<file path="src/rtl/pipe_pkg.sv">
// Shared definitions for the pipeline hazard controller.
// Holds the alu_ctrl encodings the controller decodes, the sequencer FSM
// state type, the default register address width and the branch-decode helper.
package pipe_pkg;

    localparam int unsigned REG_AW = 5;

    localparam logic [3:0] ALU_NOP  = 4'b1000;
    localparam logic [3:0] ALU_BEQ  = 4'b1011;
    localparam logic [3:0] ALU_BNE  = 4'b1100;
    localparam logic [3:0] ALU_BEQZ = 4'b1101;
    localparam logic [3:0] ALU_BNEZ = 4'b1110;
    localparam logic [3:0] ALU_JUMP = 4'b1111;

    typedef enum logic [1:0] {
        ST_RUN       = 2'd0,
        ST_DMEM_WAIT = 2'd1,
        ST_LU_BUBBLE = 2'd2
    } hz_state_e;

    // Jumps always redirect; conditional branches redirect only when taken.
    function automatic logic is_redirect(input logic [3:0] alu_ctrl, input logic cond_true);
        case (alu_ctrl)
            ALU_JUMP:                             return 1'b1;
            ALU_BEQ, ALU_BNE, ALU_BEQZ, ALU_BNEZ: return cond_true;
            default:                              return 1'b0;
        endcase
    endfunction

endpackage

</file>
<file path="src/rtl/pipe_hazard_ctrl_if.sv">
// Bundle between the pipeline datapath and the hazard controller.
// master: datapath side (drives stage info, receives enables/flushes/counters).
// slave:  controller side (pipe_hazard_ctrl).
interface pipe_hazard_ctrl_if #(
    parameter int unsigned REG_AW = pipe_pkg::REG_AW,
    parameter int unsigned CNT_W  = 16
);

    // Stage information towards the controller
    logic [REG_AW-1:0] id_rs1_addr;
    logic [REG_AW-1:0] id_rs2_addr;
    logic              id_uses_rs2;
    logic [3:0]        ex_alu_ctrl;
    logic              ex_mem_rd;
    logic [REG_AW-1:0] ex_rd_addr;
    logic              ex_cond_true;
    logic              imem_ready;
    logic              dmem_req;
    logic              dmem_ready;

    // Pipeline control and status from the controller
    logic              pc_en;
    logic              pc_sel_target;
    logic              ifid_en;
    logic              ifid_flush;
    logic              idex_en;
    logic              idex_flush;
    logic              exmem_en;
    logic              memwb_bubble;
    logic [CNT_W-1:0]  stall_cnt;
    logic [CNT_W-1:0]  flush_cnt;
    logic              wdog_err;

    modport master (
        output id_rs1_addr, id_rs2_addr, id_uses_rs2, ex_alu_ctrl, ex_mem_rd,
               ex_rd_addr, ex_cond_true, imem_ready, dmem_req, dmem_ready,
        input  pc_en, pc_sel_target, ifid_en, ifid_flush, idex_en, idex_flush,
               exmem_en, memwb_bubble, stall_cnt, flush_cnt, wdog_err
    );

    modport slave (
        input  id_rs1_addr, id_rs2_addr, id_uses_rs2, ex_alu_ctrl, ex_mem_rd,
               ex_rd_addr, ex_cond_true, imem_ready, dmem_req, dmem_ready,
        output pc_en, pc_sel_target, ifid_en, ifid_flush, idex_en, idex_flush,
               exmem_en, memwb_bubble, stall_cnt, flush_cnt, wdog_err
    );

endinterface

</file>
<file path="src/rtl/sat_counter.sv">
// Saturating up-counter with synchronous clear.
// Ports: clk, rst (async active-high), inc_i (count enable),
//        clr_i (clear, wins over inc_i), cnt_o (current count).
module sat_counter #(
    parameter int unsigned W = 8
) (
    input  logic         clk,
    input  logic         rst,
    input  logic         inc_i,
    input  logic         clr_i,
    output logic [W-1:0] cnt_o
);

    logic [W-1:0] cnt_q;
    logic [W-1:0] cnt_d;

    // Hold at all-ones instead of wrapping
    always_comb begin
        cnt_d = cnt_q;
        if (clr_i) begin
            cnt_d = '0;
        end else if (inc_i && (cnt_q != {W{1'b1}})) begin
            cnt_d = cnt_q + W'(1);
        end
    end

    always_ff @(posedge clk or posedge rst) begin
        if (rst) begin
            cnt_q <= '0;
        end else begin
            cnt_q <= cnt_d;
        end
    end

    assign cnt_o = cnt_q;

endmodule

</file>
<file path="src/rtl/pipe_hazard_ctrl.sv">
// Central sequencer for the 5-stage pipeline. Resolves dmem wait states,
// EX-stage redirects, load-use interlocks and imem wait states (in that
// priority) into pipeline-register enables/flushes and the PC source select.
// Keeps saturating stall/redirect counters and a sticky dmem watchdog.
// Ports: clk, rst (async active-high),
//        hz (slave): stage info in; enables, flushes, pc_sel_target,
//        stall_cnt, flush_cnt, wdog_err out.
// Control outputs are combinational from state and inputs; counters and
// wdog_err are registered.
module pipe_hazard_ctrl #(
    parameter int unsigned CNT_W    = 16,
    parameter int unsigned MAX_WAIT = 64,
    parameter int unsigned REG_AW   = pipe_pkg::REG_AW
) (
    input logic               clk,
    input logic               rst,
    pipe_hazard_ctrl_if.slave hz
);

    import pipe_pkg::*;

    localparam int unsigned WAIT_W = $clog2(MAX_WAIT + 1);

    hz_state_e state_q;
    hz_state_e state_d;

    logic dmem_stall;
    logic redirect;
    logic load_use;

    logic pc_en_c;
    logic pc_sel_target_c;
    logic ifid_en_c;
    logic ifid_flush_c;
    logic idex_en_c;
    logic idex_flush_c;
    logic exmem_en_c;
    logic memwb_bubble_c;
    logic flush_inc_c;

    logic [CNT_W-1:0]  stall_cnt;
    logic [CNT_W-1:0]  flush_cnt;
    logic [WAIT_W-1:0] wait_cnt;
    logic              wdog_q;
    logic              wdog_d;

    // Hazard classification
    always_comb begin
        dmem_stall = hz.dmem_req & ~hz.dmem_ready;
        redirect   = is_redirect(hz.ex_alu_ctrl, hz.ex_cond_true);
        load_use   = hz.ex_mem_rd && (hz.ex_rd_addr != '0) &&
                     ((hz.ex_rd_addr == hz.id_rs1_addr) ||
                      (hz.id_uses_rs2 && (hz.ex_rd_addr == hz.id_rs2_addr)));
    end

    // State register
    always_ff @(posedge clk or posedge rst) begin
        if (rst) begin
            state_q <= ST_RUN;
        end else begin
            state_q <= state_d;
        end
    end

    // Next state and pipeline controls
    always_comb begin
        state_d         = state_q;
        pc_en_c         = 1'b1;
        pc_sel_target_c = 1'b0;
        ifid_en_c       = 1'b1;
        ifid_flush_c    = 1'b0;
        idex_en_c       = 1'b1;
        idex_flush_c    = 1'b0;
        exmem_en_c      = 1'b1;
        memwb_bubble_c  = 1'b0;
        flush_inc_c     = 1'b0;

        if (rst) begin
            state_d        = ST_RUN;
            pc_en_c        = 1'b0;
            ifid_en_c      = 1'b0;
            ifid_flush_c   = 1'b1;
            idex_en_c      = 1'b0;
            idex_flush_c   = 1'b1;
            exmem_en_c     = 1'b0;
            memwb_bubble_c = 1'b1;
        end else if (dmem_stall) begin
            // Freeze everything up to MEM; redirect/load-use wait for release
            state_d        = ST_DMEM_WAIT;
            pc_en_c        = 1'b0;
            ifid_en_c      = 1'b0;
            idex_en_c      = 1'b0;
            exmem_en_c     = 1'b0;
            memwb_bubble_c = 1'b1;
        end else if (redirect) begin
            // Flushing ID also squashes any load-use dependent, so no bubble
            state_d         = ST_RUN;
            pc_sel_target_c = 1'b1;
            ifid_flush_c    = 1'b1;
            idex_flush_c    = 1'b1;
            flush_inc_c     = 1'b1;
        end else if (load_use && (state_q != ST_LU_BUBBLE)) begin
            // EX holds the bubble next cycle, so the hazard is not re-detected there
            state_d      = ST_LU_BUBBLE;
            pc_en_c      = 1'b0;
            ifid_en_c    = 1'b0;
            idex_flush_c = 1'b1;
        end else begin
            state_d = ST_RUN;
            if (!hz.imem_ready) begin
                pc_en_c      = 1'b0;
                ifid_flush_c = 1'b1;
            end
        end
    end

    sat_counter #(.W(CNT_W)) u_stall_cnt (
        .clk   (clk),
        .rst   (rst),
        .inc_i (~pc_en_c | ~exmem_en_c),
        .clr_i (1'b0),
        .cnt_o (stall_cnt)
    );

    sat_counter #(.W(CNT_W)) u_flush_cnt (
        .clk   (clk),
        .rst   (rst),
        .inc_i (flush_inc_c),
        .clr_i (1'b0),
        .cnt_o (flush_cnt)
    );

    // Counts consecutive dmem stall cycles; any non-stalled cycle restarts it
    sat_counter #(.W(WAIT_W)) u_wait_cnt (
        .clk   (clk),
        .rst   (rst),
        .inc_i (dmem_stall),
        .clr_i (~dmem_stall),
        .cnt_o (wait_cnt)
    );

    // Sticky timeout, set on the edge that completes the MAX_WAIT-th wait cycle
    always_comb begin
        wdog_d = wdog_q | (dmem_stall & (wait_cnt >= WAIT_W'(MAX_WAIT - 1)));
    end

    always_ff @(posedge clk or posedge rst) begin
        if (rst) begin
            wdog_q <= 1'b0;
        end else begin
            wdog_q <= wdog_d;
        end
    end

    assign hz.pc_en         = pc_en_c;
    assign hz.pc_sel_target = pc_sel_target_c;
    assign hz.ifid_en       = ifid_en_c;
    assign hz.ifid_flush    = ifid_flush_c;
    assign hz.idex_en       = idex_en_c;
    assign hz.idex_flush    = idex_flush_c;
    assign hz.exmem_en      = exmem_en_c;
    assign hz.memwb_bubble  = memwb_bubble_c;
    assign hz.stall_cnt     = stall_cnt;
    assign hz.flush_cnt     = flush_cnt;
    assign hz.wdog_err      = wdog_q;

endmodule

</file>
<file path="src/flat_wrapper.sv">
// flat-port wrapper written by rule: the top's interface ports become plain ports
module pipe_hazard_ctrl_flat import pipe_pkg::*;
#(
    parameter int unsigned CNT_W    = 16,
    parameter int unsigned MAX_WAIT = 64,
    parameter int unsigned REG_AW   = pipe_pkg::REG_AW
)
  (clk, rst, hz_id_rs1_addr, hz_id_rs2_addr, hz_id_uses_rs2, hz_ex_alu_ctrl, hz_ex_mem_rd, hz_ex_rd_addr, hz_ex_cond_true, hz_imem_ready, hz_dmem_req, hz_dmem_ready, hz_pc_en, hz_pc_sel_target, hz_ifid_en, hz_ifid_flush, hz_idex_en, hz_idex_flush, hz_exmem_en, hz_memwb_bubble, hz_stall_cnt, hz_flush_cnt, hz_wdog_err);
  pipe_hazard_ctrl_if #(.REG_AW(REG_AW), .CNT_W(CNT_W)) hz_i ();
  input logic clk;
  input logic rst;
  input wire logic [$bits(hz_i.id_rs1_addr)-1:0] hz_id_rs1_addr;
  input wire logic [$bits(hz_i.id_rs2_addr)-1:0] hz_id_rs2_addr;
  input wire logic [$bits(hz_i.id_uses_rs2)-1:0] hz_id_uses_rs2;
  input wire logic [$bits(hz_i.ex_alu_ctrl)-1:0] hz_ex_alu_ctrl;
  input wire logic [$bits(hz_i.ex_mem_rd)-1:0] hz_ex_mem_rd;
  input wire logic [$bits(hz_i.ex_rd_addr)-1:0] hz_ex_rd_addr;
  input wire logic [$bits(hz_i.ex_cond_true)-1:0] hz_ex_cond_true;
  input wire logic [$bits(hz_i.imem_ready)-1:0] hz_imem_ready;
  input wire logic [$bits(hz_i.dmem_req)-1:0] hz_dmem_req;
  input wire logic [$bits(hz_i.dmem_ready)-1:0] hz_dmem_ready;
  output wire logic [$bits(hz_i.pc_en)-1:0] hz_pc_en;
  output wire logic [$bits(hz_i.pc_sel_target)-1:0] hz_pc_sel_target;
  output wire logic [$bits(hz_i.ifid_en)-1:0] hz_ifid_en;
  output wire logic [$bits(hz_i.ifid_flush)-1:0] hz_ifid_flush;
  output wire logic [$bits(hz_i.idex_en)-1:0] hz_idex_en;
  output wire logic [$bits(hz_i.idex_flush)-1:0] hz_idex_flush;
  output wire logic [$bits(hz_i.exmem_en)-1:0] hz_exmem_en;
  output wire logic [$bits(hz_i.memwb_bubble)-1:0] hz_memwb_bubble;
  output wire logic [$bits(hz_i.stall_cnt)-1:0] hz_stall_cnt;
  output wire logic [$bits(hz_i.flush_cnt)-1:0] hz_flush_cnt;
  output wire logic [$bits(hz_i.wdog_err)-1:0] hz_wdog_err;
  assign hz_i.id_rs1_addr = hz_id_rs1_addr;
  assign hz_i.id_rs2_addr = hz_id_rs2_addr;
  assign hz_i.id_uses_rs2 = hz_id_uses_rs2;
  assign hz_i.ex_alu_ctrl = hz_ex_alu_ctrl;
  assign hz_i.ex_mem_rd = hz_ex_mem_rd;
  assign hz_i.ex_rd_addr = hz_ex_rd_addr;
  assign hz_i.ex_cond_true = hz_ex_cond_true;
  assign hz_i.imem_ready = hz_imem_ready;
  assign hz_i.dmem_req = hz_dmem_req;
  assign hz_i.dmem_ready = hz_dmem_ready;
  assign hz_pc_en = hz_i.pc_en;
  assign hz_pc_sel_target = hz_i.pc_sel_target;
  assign hz_ifid_en = hz_i.ifid_en;
  assign hz_ifid_flush = hz_i.ifid_flush;
  assign hz_idex_en = hz_i.idex_en;
  assign hz_idex_flush = hz_i.idex_flush;
  assign hz_exmem_en = hz_i.exmem_en;
  assign hz_memwb_bubble = hz_i.memwb_bubble;
  assign hz_stall_cnt = hz_i.stall_cnt;
  assign hz_flush_cnt = hz_i.flush_cnt;
  assign hz_wdog_err = hz_i.wdog_err;
  pipe_hazard_ctrl #(.CNT_W(CNT_W), .MAX_WAIT(MAX_WAIT), .REG_AW(REG_AW)) u_core (.clk(clk), .rst(rst), .hz(hz_i));
endmodule
</file>
<file path="config.mk">
export PLATFORM = asap7
export DESIGN_NAME = pipe_hazard_ctrl_flat
export DESIGN_NICKNAME = d
export VERILOG_FILES = /design/src/rtl/pipe_pkg.sv /design/src/rtl/pipe_hazard_ctrl_if.sv /design/src/rtl/sat_counter.sv /design/src/rtl/pipe_hazard_ctrl.sv /design/src/flat_wrapper.sv
export SDC_FILE = /design/constraint.sdc
export NUM_CORES = 1
export LEC_CHECK = 0
export BUFFER_PORTS_ARGS = -buffer_cell BUFx4_ASAP7_75t_R
export CAP_MARGIN = 20
export CORE_MARGIN = 1
export CORE_UTILIZATION = 45
export CORNER = TC
export CTS_BUF_LIST = BUFx2_ASAP7_75t_R BUFx4_ASAP7_75t_R BUFx8_ASAP7_75t_R
export CTS_CLUSTER_DIAMETER = 25
export DETAILED_ROUTE_END_ITERATION = 16
export PLACE_DENSITY = 0.7
export SLEW_MARGIN = 20
export SYNTH_ARGS = -nofsm -noshare
export SYNTH_HDL_FRONTEND = slang
export SYNTH_SLANG_ARGS = --single-unit
</file>
<file path="constraint.sdc">
# times in ps, capacitances in fF
create_clock -name clk -period 566 [get_ports clk]
set_clock_uncertainty 10 [all_clocks]
set_input_delay 28.3 -clock clk [delete_from_list [all_inputs] [get_ports clk]]
set_output_delay 28.3 -clock clk [all_outputs]
set_load 5 [all_outputs]
</file>
---- Word level (Yosys, flattened, before mapping) ----
Cells that the tools add are included.
word-level totals
  ROM bits ................................ 0
  bits in writable memories ............... 0
  output and inout bits ................... 41
  input bits .............................. 27
  latch bits .............................. 0
  register bits after elaboration ......... 42
  memories kept ........................... 0
operators by class
  $mul .................................... 0
  order comparisons ....................... 1
  divide/modulo/power cells ............... 0
  equality and inequality tests ........... 12
  bitwise logic cells ..................... 7
  reduce and logical (&&, ||, !) cells .... 10
  add/sub/neg operators ................... 3
  shift operators ......................... 0
  mux-type cells .......................... 32
operator list
  kind                   number
  $add 16x1->16 const B  2
  $ne 16x16->1 const B   2
  $mux 1                 25
  $eq 4x4->1 const B     5
  $mux 7                 2
  $eq 5x5->1             2
  $mux 2                 4
  $add 7x1->7 const B    1
  $ge 7x6->1 const B     1
  $logic_and 1x1->1      7
  $ne 7x7->1 const B     1
  $reduce_bool 5->1      1
  $ne 2x2->1 const B     2
  $reduce_or 4->1        1
  $not 1->1              3
  $and 1x1->1            2
  $or 1x1->1             2
  $pmux 1 s2             1
  $logic_or 1x1->1       1

---- Logic depth before layout (Yosys ltp) ----
Gate-level depths: netlist of run 1.
  depth after elaboration ................. 12
  depth in mapped cells ................... 9

---- Cells and area by module ----
From an unflattened synthesis of run 1, not the netlist that was laid out.
unflattened totals
  cell total of the unflattened synthesis .. 279
  area, all modules ....................... 37.791 µm²
by module, submodules not included
  module                                 cells an instance  area an instance (µm²)  instances  sequential area each (µm²)
  sat_counter at u_core.u_flush_cnt ...  93                 12.758                  2          6.065
  pipe_hazard_ctrl                       52                 6.430                   1          1.137
  sat_counter at u_core.u_wait_cnt       41                 5.847                   1          2.654

---- Worst setup path before layout of run 1 ----
OpenSTA, ideal clock, no wires.
  path type ............................... input to register
  start ................................... input port rst
  end ..................................... register u_core.u_flush_cnt.cnt_q[9] (netlist: u_core.u_flush_cnt.cnt_o[9])
  setup time .............................. 19.0 ps
  cell stages on the path ................. 8
  arrival ................................. 392.2 ps
  buffers on the path ..................... 1
  slack ................................... 144.8 ps
  cell sequence ........................... INVx1 -> AND2x4 -> INVx3 -> OR2x2 -> BUFx3 -> OR4x1 -> OR3x1 -> XNOR2x2
on the way
  word-level cells in the longest chain between the ends .. 2
ends and longest elaborated chain
  element               RTL line                text
  start, declared       flat_wrapper.sv:11      input logic rst;
  $mux 1                pipe_hazard_ctrl.sv:78  if (rst) begin
  $logic_and 1x1->1     sat_counter.sv:22       end else if (inc_i && (cnt_q != {W{1'b1}})) begin
  end signal, assigned  sat_counter.sv:31       cnt_q <= cnt_d;
  end, declared         sat_counter.sv:14       logic [W-1:0] cnt_q;
No other way between the ends.
A chain may end at the register's enable or synchronous reset.

---- Final worst setup path of run 1 ----
  start ................................... register u_core.u_stall_cnt.cnt_q[1] (netlist: u_core.u_stall_cnt.cnt_o[1])
  end ..................................... register u_core.u_stall_cnt.cnt_q[9] (netlist: u_core.u_stall_cnt.cnt_o[9])
on the way
  word-level cells in the longest chain between the ends .. 2
ends and longest elaborated chain
  element                                                                RTL line
  start, declared                                                        sat_counter.sv:14
  start signal, assigned                                                 sat_counter.sv:31
  parallel branches: the longest is 2 deep, another holds $add 16x1->16  -
Parallel ways; which one is timed is not known.

==> reports/qor.yml, run 1 <==
drt:
  routed_wl_um: 602
  wire_per_inst_um: 1.461
  vias: 2384
  route.detailed.drc: 0
  via_per_inst: 5.786
  drtPass1Iterations: 3
  drt_iter0_drc: 71
  ant_nets: 0
sta:
  worst_slack_ps: 179.0
  finalCritPeriodShare_pct: 68.37
  finalSetupViolCount: 0
  rsz0062_at_grt: "false"
  slew_headroom_pct: 61.53
  finalCriticalPeriod_ps: 387.0
  clock.fmax_mhz: 2584
  hold_violations: 0
  finalMaxSlewViolations: 0
  tightest_slew_ps: 123.1
  tns_ps: 0
finish:
  drive_gt1_share_pct: 40.80
  fillers: 430
  syn_to_final_growth_pct: 31.60
  final_cell_mix: "67 x BUFx4, 46 x INVx1, 42 x DFFASRHQNx1, 42 x TIEHIx1, 23 x XNOR2x2"
  nets: 374
  final_common_cell: "BUFx4"
  antenna_cells: 0
pwr:
  leakage_nw: 33.90
  power.net_switching_w: 0.0001115
  intPower_w: 0.0001582
  sw_frac_of_total_pct: 41.34
  pwr-share-seq_pct: 40.9
  peakVddDrop_uv: 1467
  powerDensity_mw_per_mm2: 5908
  clkPwrFrac_pct: 14.8
  power_w: 0.0002698
  power_frac_comb_pct: 44.3
logic_synthesis:
  synth_comb_area_leader: "simple AND/OR/NAND/NOR gates"
  syn_area_per_cell_um2: 0.1496
  synthSimpleGateAreaFrac_pct: 22.06
  yosysSeqAreaShare_pct: 45.88
  syn_inst: 232
  ys_types: 31
  async_reset_ff_share_pct: 100.0
  syn_area_um2: 34.70
  synth-compound-area-share_pct: 8.151
  ys.flop_type: "DFFASRHQNx1"
  yosysTopAreaCell: "DFFASRHQNx1"
  ys_seq_elements: 42
  synth_warnings: 1
  synthXorXnorAreaFrac_pct: 16.64
  synthAdderAreaFrac_pct: 0
  synth_area_leaders: "DFFASRHQNx1 46%, XNOR2x2 11%, INVx1 5.8%, XNOR2x1 5.5%, OR4x1 3.2%"
  synth_top_area_share_pct: 45.88
grt:
  grt_pass1_wl_um: 1019
  gr-total-overflow: 0
  grt_usage_pct: 6.837
  grt_max_degree: 44
  grt_pass1_vias: 2323
clock_network:
  cts.sinks: 42
  cts_tree: "built"
  cts.repair.resized: 0
  clock_latency_ps: 56
  cts_buffer_depth: 2
  cts_made_buffers: 5
  path_clk_slew_ps: 39
  cts_max_level: 2
  cts-root-buf: "BUFx2"
setup_path:
  crit_end: "u_core.u_stall_cnt.cnt_o[9]$_DFFE_PP0P_"
  required_ps: 596
  critical_path_class: "reg -> reg"
  cp.arrival_ps: 417
  reg2reg_to: "u_core.u_stall_cnt.cnt_o[9]$_DFFE_PP0P_"
  endpoint_kind: "flip-flop"
  worstRegToRegCells: 6
  critPathLaunchType: "flip-flop"
  worstReg2RegStart: "u_core.u_stall_cnt.cnt_o[1]$_DFFE_PP0P_"
  worstSetupStartpoint: "u_core.u_stall_cnt.cnt_o[1]$_DFFE_PP0P_"
  path_max_fanout: 13
  r2r_setup_slack_ps: 179
floorplan:
  row_count: 32
  ios: 68
  die_h_um: 10.78
  initial_core_util_pct: 45.91
  core_area_um2: 75.58
  dieArea_um2: 116.2
  fp.dieW_um: 10.78
place:
  gp_congestion: 0.5464
  place.port_buffers: 67
  pre_cts_slack_ps: 182.8
  hpwl_um: 482.4
worst_hold_path:
  hp-class: "in -> reg"
status:
  outcome: "completed"
run:
  drv_cap: 0
## power groups by stage
stage               clock network, W  logic [W]  registers, W
CTS                        0.0000405   0.000121      0.000111
detailed placement                 0   0.000120      0.000113
global route               0.0000428   0.000124      0.000112
floorplan                          0  0.0000812      0.000110
global placement                   0   0.000120      0.000113
finish                     0.0000399   0.000119      0.000110
## repair_timing
action | CTS | global route
endpoints found under the hold margin | 1 | 0
hold buffers | 3 | 0
setup buffers | 0 | 0
## synthesized netlist by cell type (3+ instances only)
cell type / n
AND2x2: 9
AND3x1: 4
AND3x2: 7
AND4x1: 3
AO21x1: 6
DFFASRHQNx1: 42
INVx1: 46
NAND2x1: 5
NOR2x1: 8
OA211x2: 5
OA21x2: 6
OAI21x1: 4
OR2x2: 6
OR3x1: 12
OR4x1: 11
OR5x1: 5
XNOR2x1: 11
XNOR2x2: 23
## layout make-up
class | count | area, um2 | share of cell area [%]
Clock buffer | 5 | 0.3645 | 0.7982
Clock inverter | 3 | 0.1895 | 0.4151
Inverter | 47 | 2.085 | 4.566
Multi-Input combinational cell | 138 | 16.26 | 35.60
Sequential cell | 42 | 15.92 | 34.87
Tap cell | 64 | 1.866 | 4.087
Tie cell | 42 | 1.837 | 4.023
Timing Repair Buffer | 71 | 7.144 | 15.64
## metrics by stage
stage / util (%) / cells / instance area [um2] / hold WS (ps)
floorplan: - / 273 / 36.49 / 19.93
global placement: 59.39 / 401 / 44.89 / 46.94
detailed placement: 59.39 / 401 / 44.89 / 47.15
CTS: 60.42 / 412 / 45.66 / 1.574
global route: 60.42 / 412 / 45.66 / 0.3213
finish: 60.42 / 412 / 45.66 / 2.887
## worst max-delay path: stages (launching register included)
cell and delay, ps:
DFFASRHQNx1 85, OR5x1 58, OR5x1 59, OR3x1 36, OR3x1 60, AND4x1 33, XNOR2x2 28
## worst min-delay path by stage
| stage | start | cells after the start | endpoint |
|---|---|---|---|
| 5_1_grt | hz_dmem_ready | 4 | u_core.state_q[0]$_DFF_PP0_ |
| 3_3_place_gp | hz_dmem_req | 2 | u_core.state_q[0]$_DFF_PP0_ |
| 3_5_place_dp | hz_dmem_req | 2 | u_core.state_q[0]$_DFF_PP0_ |
| 6_report | hz_dmem_ready | 4 | u_core.state_q[0]$_DFF_PP0_ |
| 4_1_cts | hz_dmem_ready | 4 | u_core.state_q[0]$_DFF_PP0_ |
| 2_1_floorplan | hz_dmem_req | 1 | u_core.state_q[0]$_DFF_PP0_ |
## cells by family (layout without fill, tap and decap cells)
family / after synthesis / count (layout)
AOI/OAI and AO/OA: 25 / 25
xor gates and xnor gates: 35 / 35
buffers and inverters: 51 / 126
DFF: 42 / 42
other: 1 / 42
and+or+nand+nor: 78 / 78
## metal layers
layer  vias to the layer above  wire length (um)  global-route usage [%]
M1                         925                 -                       -
M2                        1299               216                   14.52
M3                         128               286                   12.71
M4                          32                73                   4.135
M5                           0                25                   2.519
M6                           0                 0                       0
M7                           -                 0                       0
## sequential cells by signal, summed over array words and instances, names as in the netlist
signal	flops
u_core.u_wait_cnt.cnt_o	7
u_core.u_stall_cnt.cnt_o	16
u_core.state_q	2
u_core.u_flush_cnt.cnt_o	16
u_core.hz.wdog_err	1
Power figures use the tool's default switching activity.
==> run 2, diff against run 1 <==
Settings changed: PLACE_DENSITY 0.7 to 0.73.
Clock period 566 ps to 320 ps, I/O delays scaled along.
==> run 2 against run 1 <==
The run now ends with negative setup slack unresolved; first-iteration DRC count fell by 13%; register-to-register slack got worse by 190 ps; fmax is 16% higher; hold slack gained 7.0 ps; combinational power increased by 130%; count of clock-buffer cells in the layout grew 1; worst setup slack lost 190 ps; sequential cell count unchanged; via count is 2.6% higher; non-clock buffer count grew 32; die area did not move; global-route usage up 0.32 points; critical endpoint unchanged; largest power group unchanged; highest routed layer unchanged.
==> reports/qor.yml, run 2 (same netlist as run 1, synthesis figures left out) <==
status:
  outcome: "finished, violations left"
  violations: "negative setup slack"
pwr:
  powerDensity_mw_per_mm2: 10770  # +82%
  peakVddDrop_uv: 3244  # +120%
  power_w: 0.0005232  # +94%
  leakage_nw: 38.79  # +14%
drt:
  via_per_inst: 5.521  # -4.6%
  routed_wl_um: 642  # +6.6%
  drt_iter0_drc: 62  # -13%
  ant_nets: 0  # unchanged
  route.detailed.drc: 0  # unchanged
  wire_per_inst_um: 1.449  # -0.82%
  vias: 2446  # +2.6%
  drtPass1Iterations: 3  # unchanged
clock_network:
  cts_tree: "built"
  cts_made_buffers: 5  # unchanged
  cts_max_level: 2  # unchanged
  cts_buffer_depth: 2  # unchanged
  cts-root-buf: "BUFx2"
  cts.sinks: 42  # unchanged
  path_clk_slew_ps: 35  # -4 ps
  clock_latency_ps: 54  # -2 ps
sta:
  finalCriticalPeriod_ps: 333.7  # -53.33 ps
  worst_slack_ps: -13.67  # -192.7 ps
  finalSetupViolCount: 14  # +14
  slew_headroom_pct: 59.31  # -2.2 points
  fin_hold_ws_ps: 9.918  # +7.031 ps
  hold_violations: 0  # unchanged
  finalMaxSlewViolations: 0  # unchanged
  tightest_slew_ps: 130.2  # +7.119 ps
  clock.fmax_mhz: 2997  # +16%
  finalCritPeriodShare_pct: 104.3  # +36 points
  rsz0062_at_grt: "true"
setup_path:
  slowest_stage: "DFFASRHQNx1"
  critical_path_class: "reg -> reg"
  required_ps: 348  # -247 ps
  critPathLaunchType: "flip-flop"
  endpoint_kind: "flip-flop"
  path_delay_family: "simple AND/OR/NAND/NOR gates"
  slowest_delay_ps: 66  # -19 ps
  cp.arrival_ps: 362  # -55 ps
  path_buf_inv: 1  # +1
  cp_cell_sequence: "OR5x1, OR5x1, OR3x1, OR3x1, BUFx3, AND4x1, XNOR2x2"
  path_max_fanout: 7  # -6
place:
  dp_cells: 425  # +6.0%
  pre_cts_slack_ps: -19.06  # -201.9 ps
  place.port_buffers: 67  # unchanged
  gp_congestion: 0.5543  # +1.4%
  hpwl_um: 529.7  # +9.8%
grt:
  grt_pass1_wl_um: 1064  # +4.4%
  grt_max_degree: 44  # unchanged
  grt_pass1_vias: 2437  # +4.9%
  grt_usage_pct: 7.161  # +0.32 points
  gr-total-overflow: 0  # unchanged
finish:
  fin_cells: 443  # +7.5%
  antenna_cells: 0  # unchanged
  syn_to_final_growth_pct: 39.96
  fillers: 411  # -4.4%
  seqCellArea_um2: 15.92  # unchanged
  drive_gt1_share_pct: 45.91  # +5.1 points
  final_common_cell: "BUFx4"
  final_cell_mix: "67 x BUFx4, 45 x INVx1, 42 x DFFASRHQNx1, 42 x TIEHIx1, 29 x BUFx3"
  nets: 406  # +8.6%
  multi_input_area_um2: 16.26  # unchanged
  final_util_pct: 64.26  # +3.8 points
floorplan:
  row_count: 32  # unchanged
  ios: 68  # unchanged
  dieArea_um2: 116.2  # unchanged
  core_area_um2: 75.58  # unchanged
  initial_core_util_pct: 45.91  # unchanged
  die_h_um: 10.78  # unchanged
  fp.dieW_um: 10.78  # unchanged
run:
  drv_cap: 0  # unchanged
worst_hold_path:
  hp-class: "in -> reg"
## run 2: changes by cell type in the layout (fill, tap and decap cells not counted), sizes merged
cell,before,now
INV,50,48
BUF,76,109
## run 2: what timing repair did
action	CTS	global route
setup buffers	3	2
endpoints found under the setup margin	14	17
gates resized for setup	0	0
hold endpoints to repair	5	0
pin swaps	8	3
hold buffers	6	0
## run 2: worst reg2reg max path: cells and delay by family (launching register included)
| family | cells | stage delay [ps] |
|---|---|---|
| XOR/XNOR | 1 | 28 |
| flip-flops | 1 | 66 |
| AND/OR/NAND/NOR | 5 | 189 |
| buffers and inverters | 1 | 26 |
## run 2: layout make-up
cell class | count | area share, %
tie cells | 42 | 3.783
clock buffers | 6 | 1.111
inverters | 47 | 4.353
repair buffers | 103 | 20.50
flip-flops and latches | 42 | 32.78
clock inverters | 1 | 0.1501
multi-input cells | 138 | 33.47
well taps | 64 | 3.843
## run 2: where the power goes
part,switching [W],total [W],internal (W)
Combinational,0.000139,0.000273,0.000135
Clock,0.0000475,0.0000753,0.0000277
Sequential,0.0000167,0.000175,0.000158
Total,0.000203,0.000523,0.000320
## run 2: layer usage
layer	vias to the layer above	part of all wire, %	GRT usage [%]	routed length [um]
M7	-	0	0	0
M6	0	0	0	0
M5	0	4.8	2.889	31
M4	31	9.8	3.743	63
M3	112	50	14.75	320
M2	1316	35	13.81	227
M1	987	-	-	-
## run 2: path summary, 6_finish.rpt
kind / from / depth (start not counted) / slack (ps) / endpoint
setup reg to reg: u_core.u_stall_cnt.cnt_o[4]$_DFFE_PP0P_ / 7 / -14 / u_core.u_stall_cnt.cnt_o[9]$_DFFE_PP0P_
max in group asynchronous: rst / 4 / 245 / u_core.u_stall_cnt.cnt_o[10]$_DFFE_PP0P_
setup / recovery: u_core.u_stall_cnt.cnt_o[4]$_DFFE_PP0P_ / 7 / -14 / u_core.u_stall_cnt.cnt_o[9]$_DFFE_PP0P_
min in group asynchronous: rst / 4 / 14 / u_core.state_q[1]$_DFF_PP0_
hold reg to reg: u_core.u_flush_cnt.cnt_o[15]$_DFFE_PP0P_ / 1 / 48 / u_core.u_flush_cnt.cnt_o[15]$_DFFE_PP0P_
hold / removal: hz_dmem_ready / 5 / 10 / u_core.state_q[0]$_DFF_PP0_
## run 2: stage by stage
stage                     TNS, ps  area, um2
final                      -71.99      48.57
after global routing       -176.2      48.57
after detailed placement   -144.7      47.08
after floorplan            -372.4      36.52
after CTS                  -64.40      48.39
after global placement     -52.50      47.08
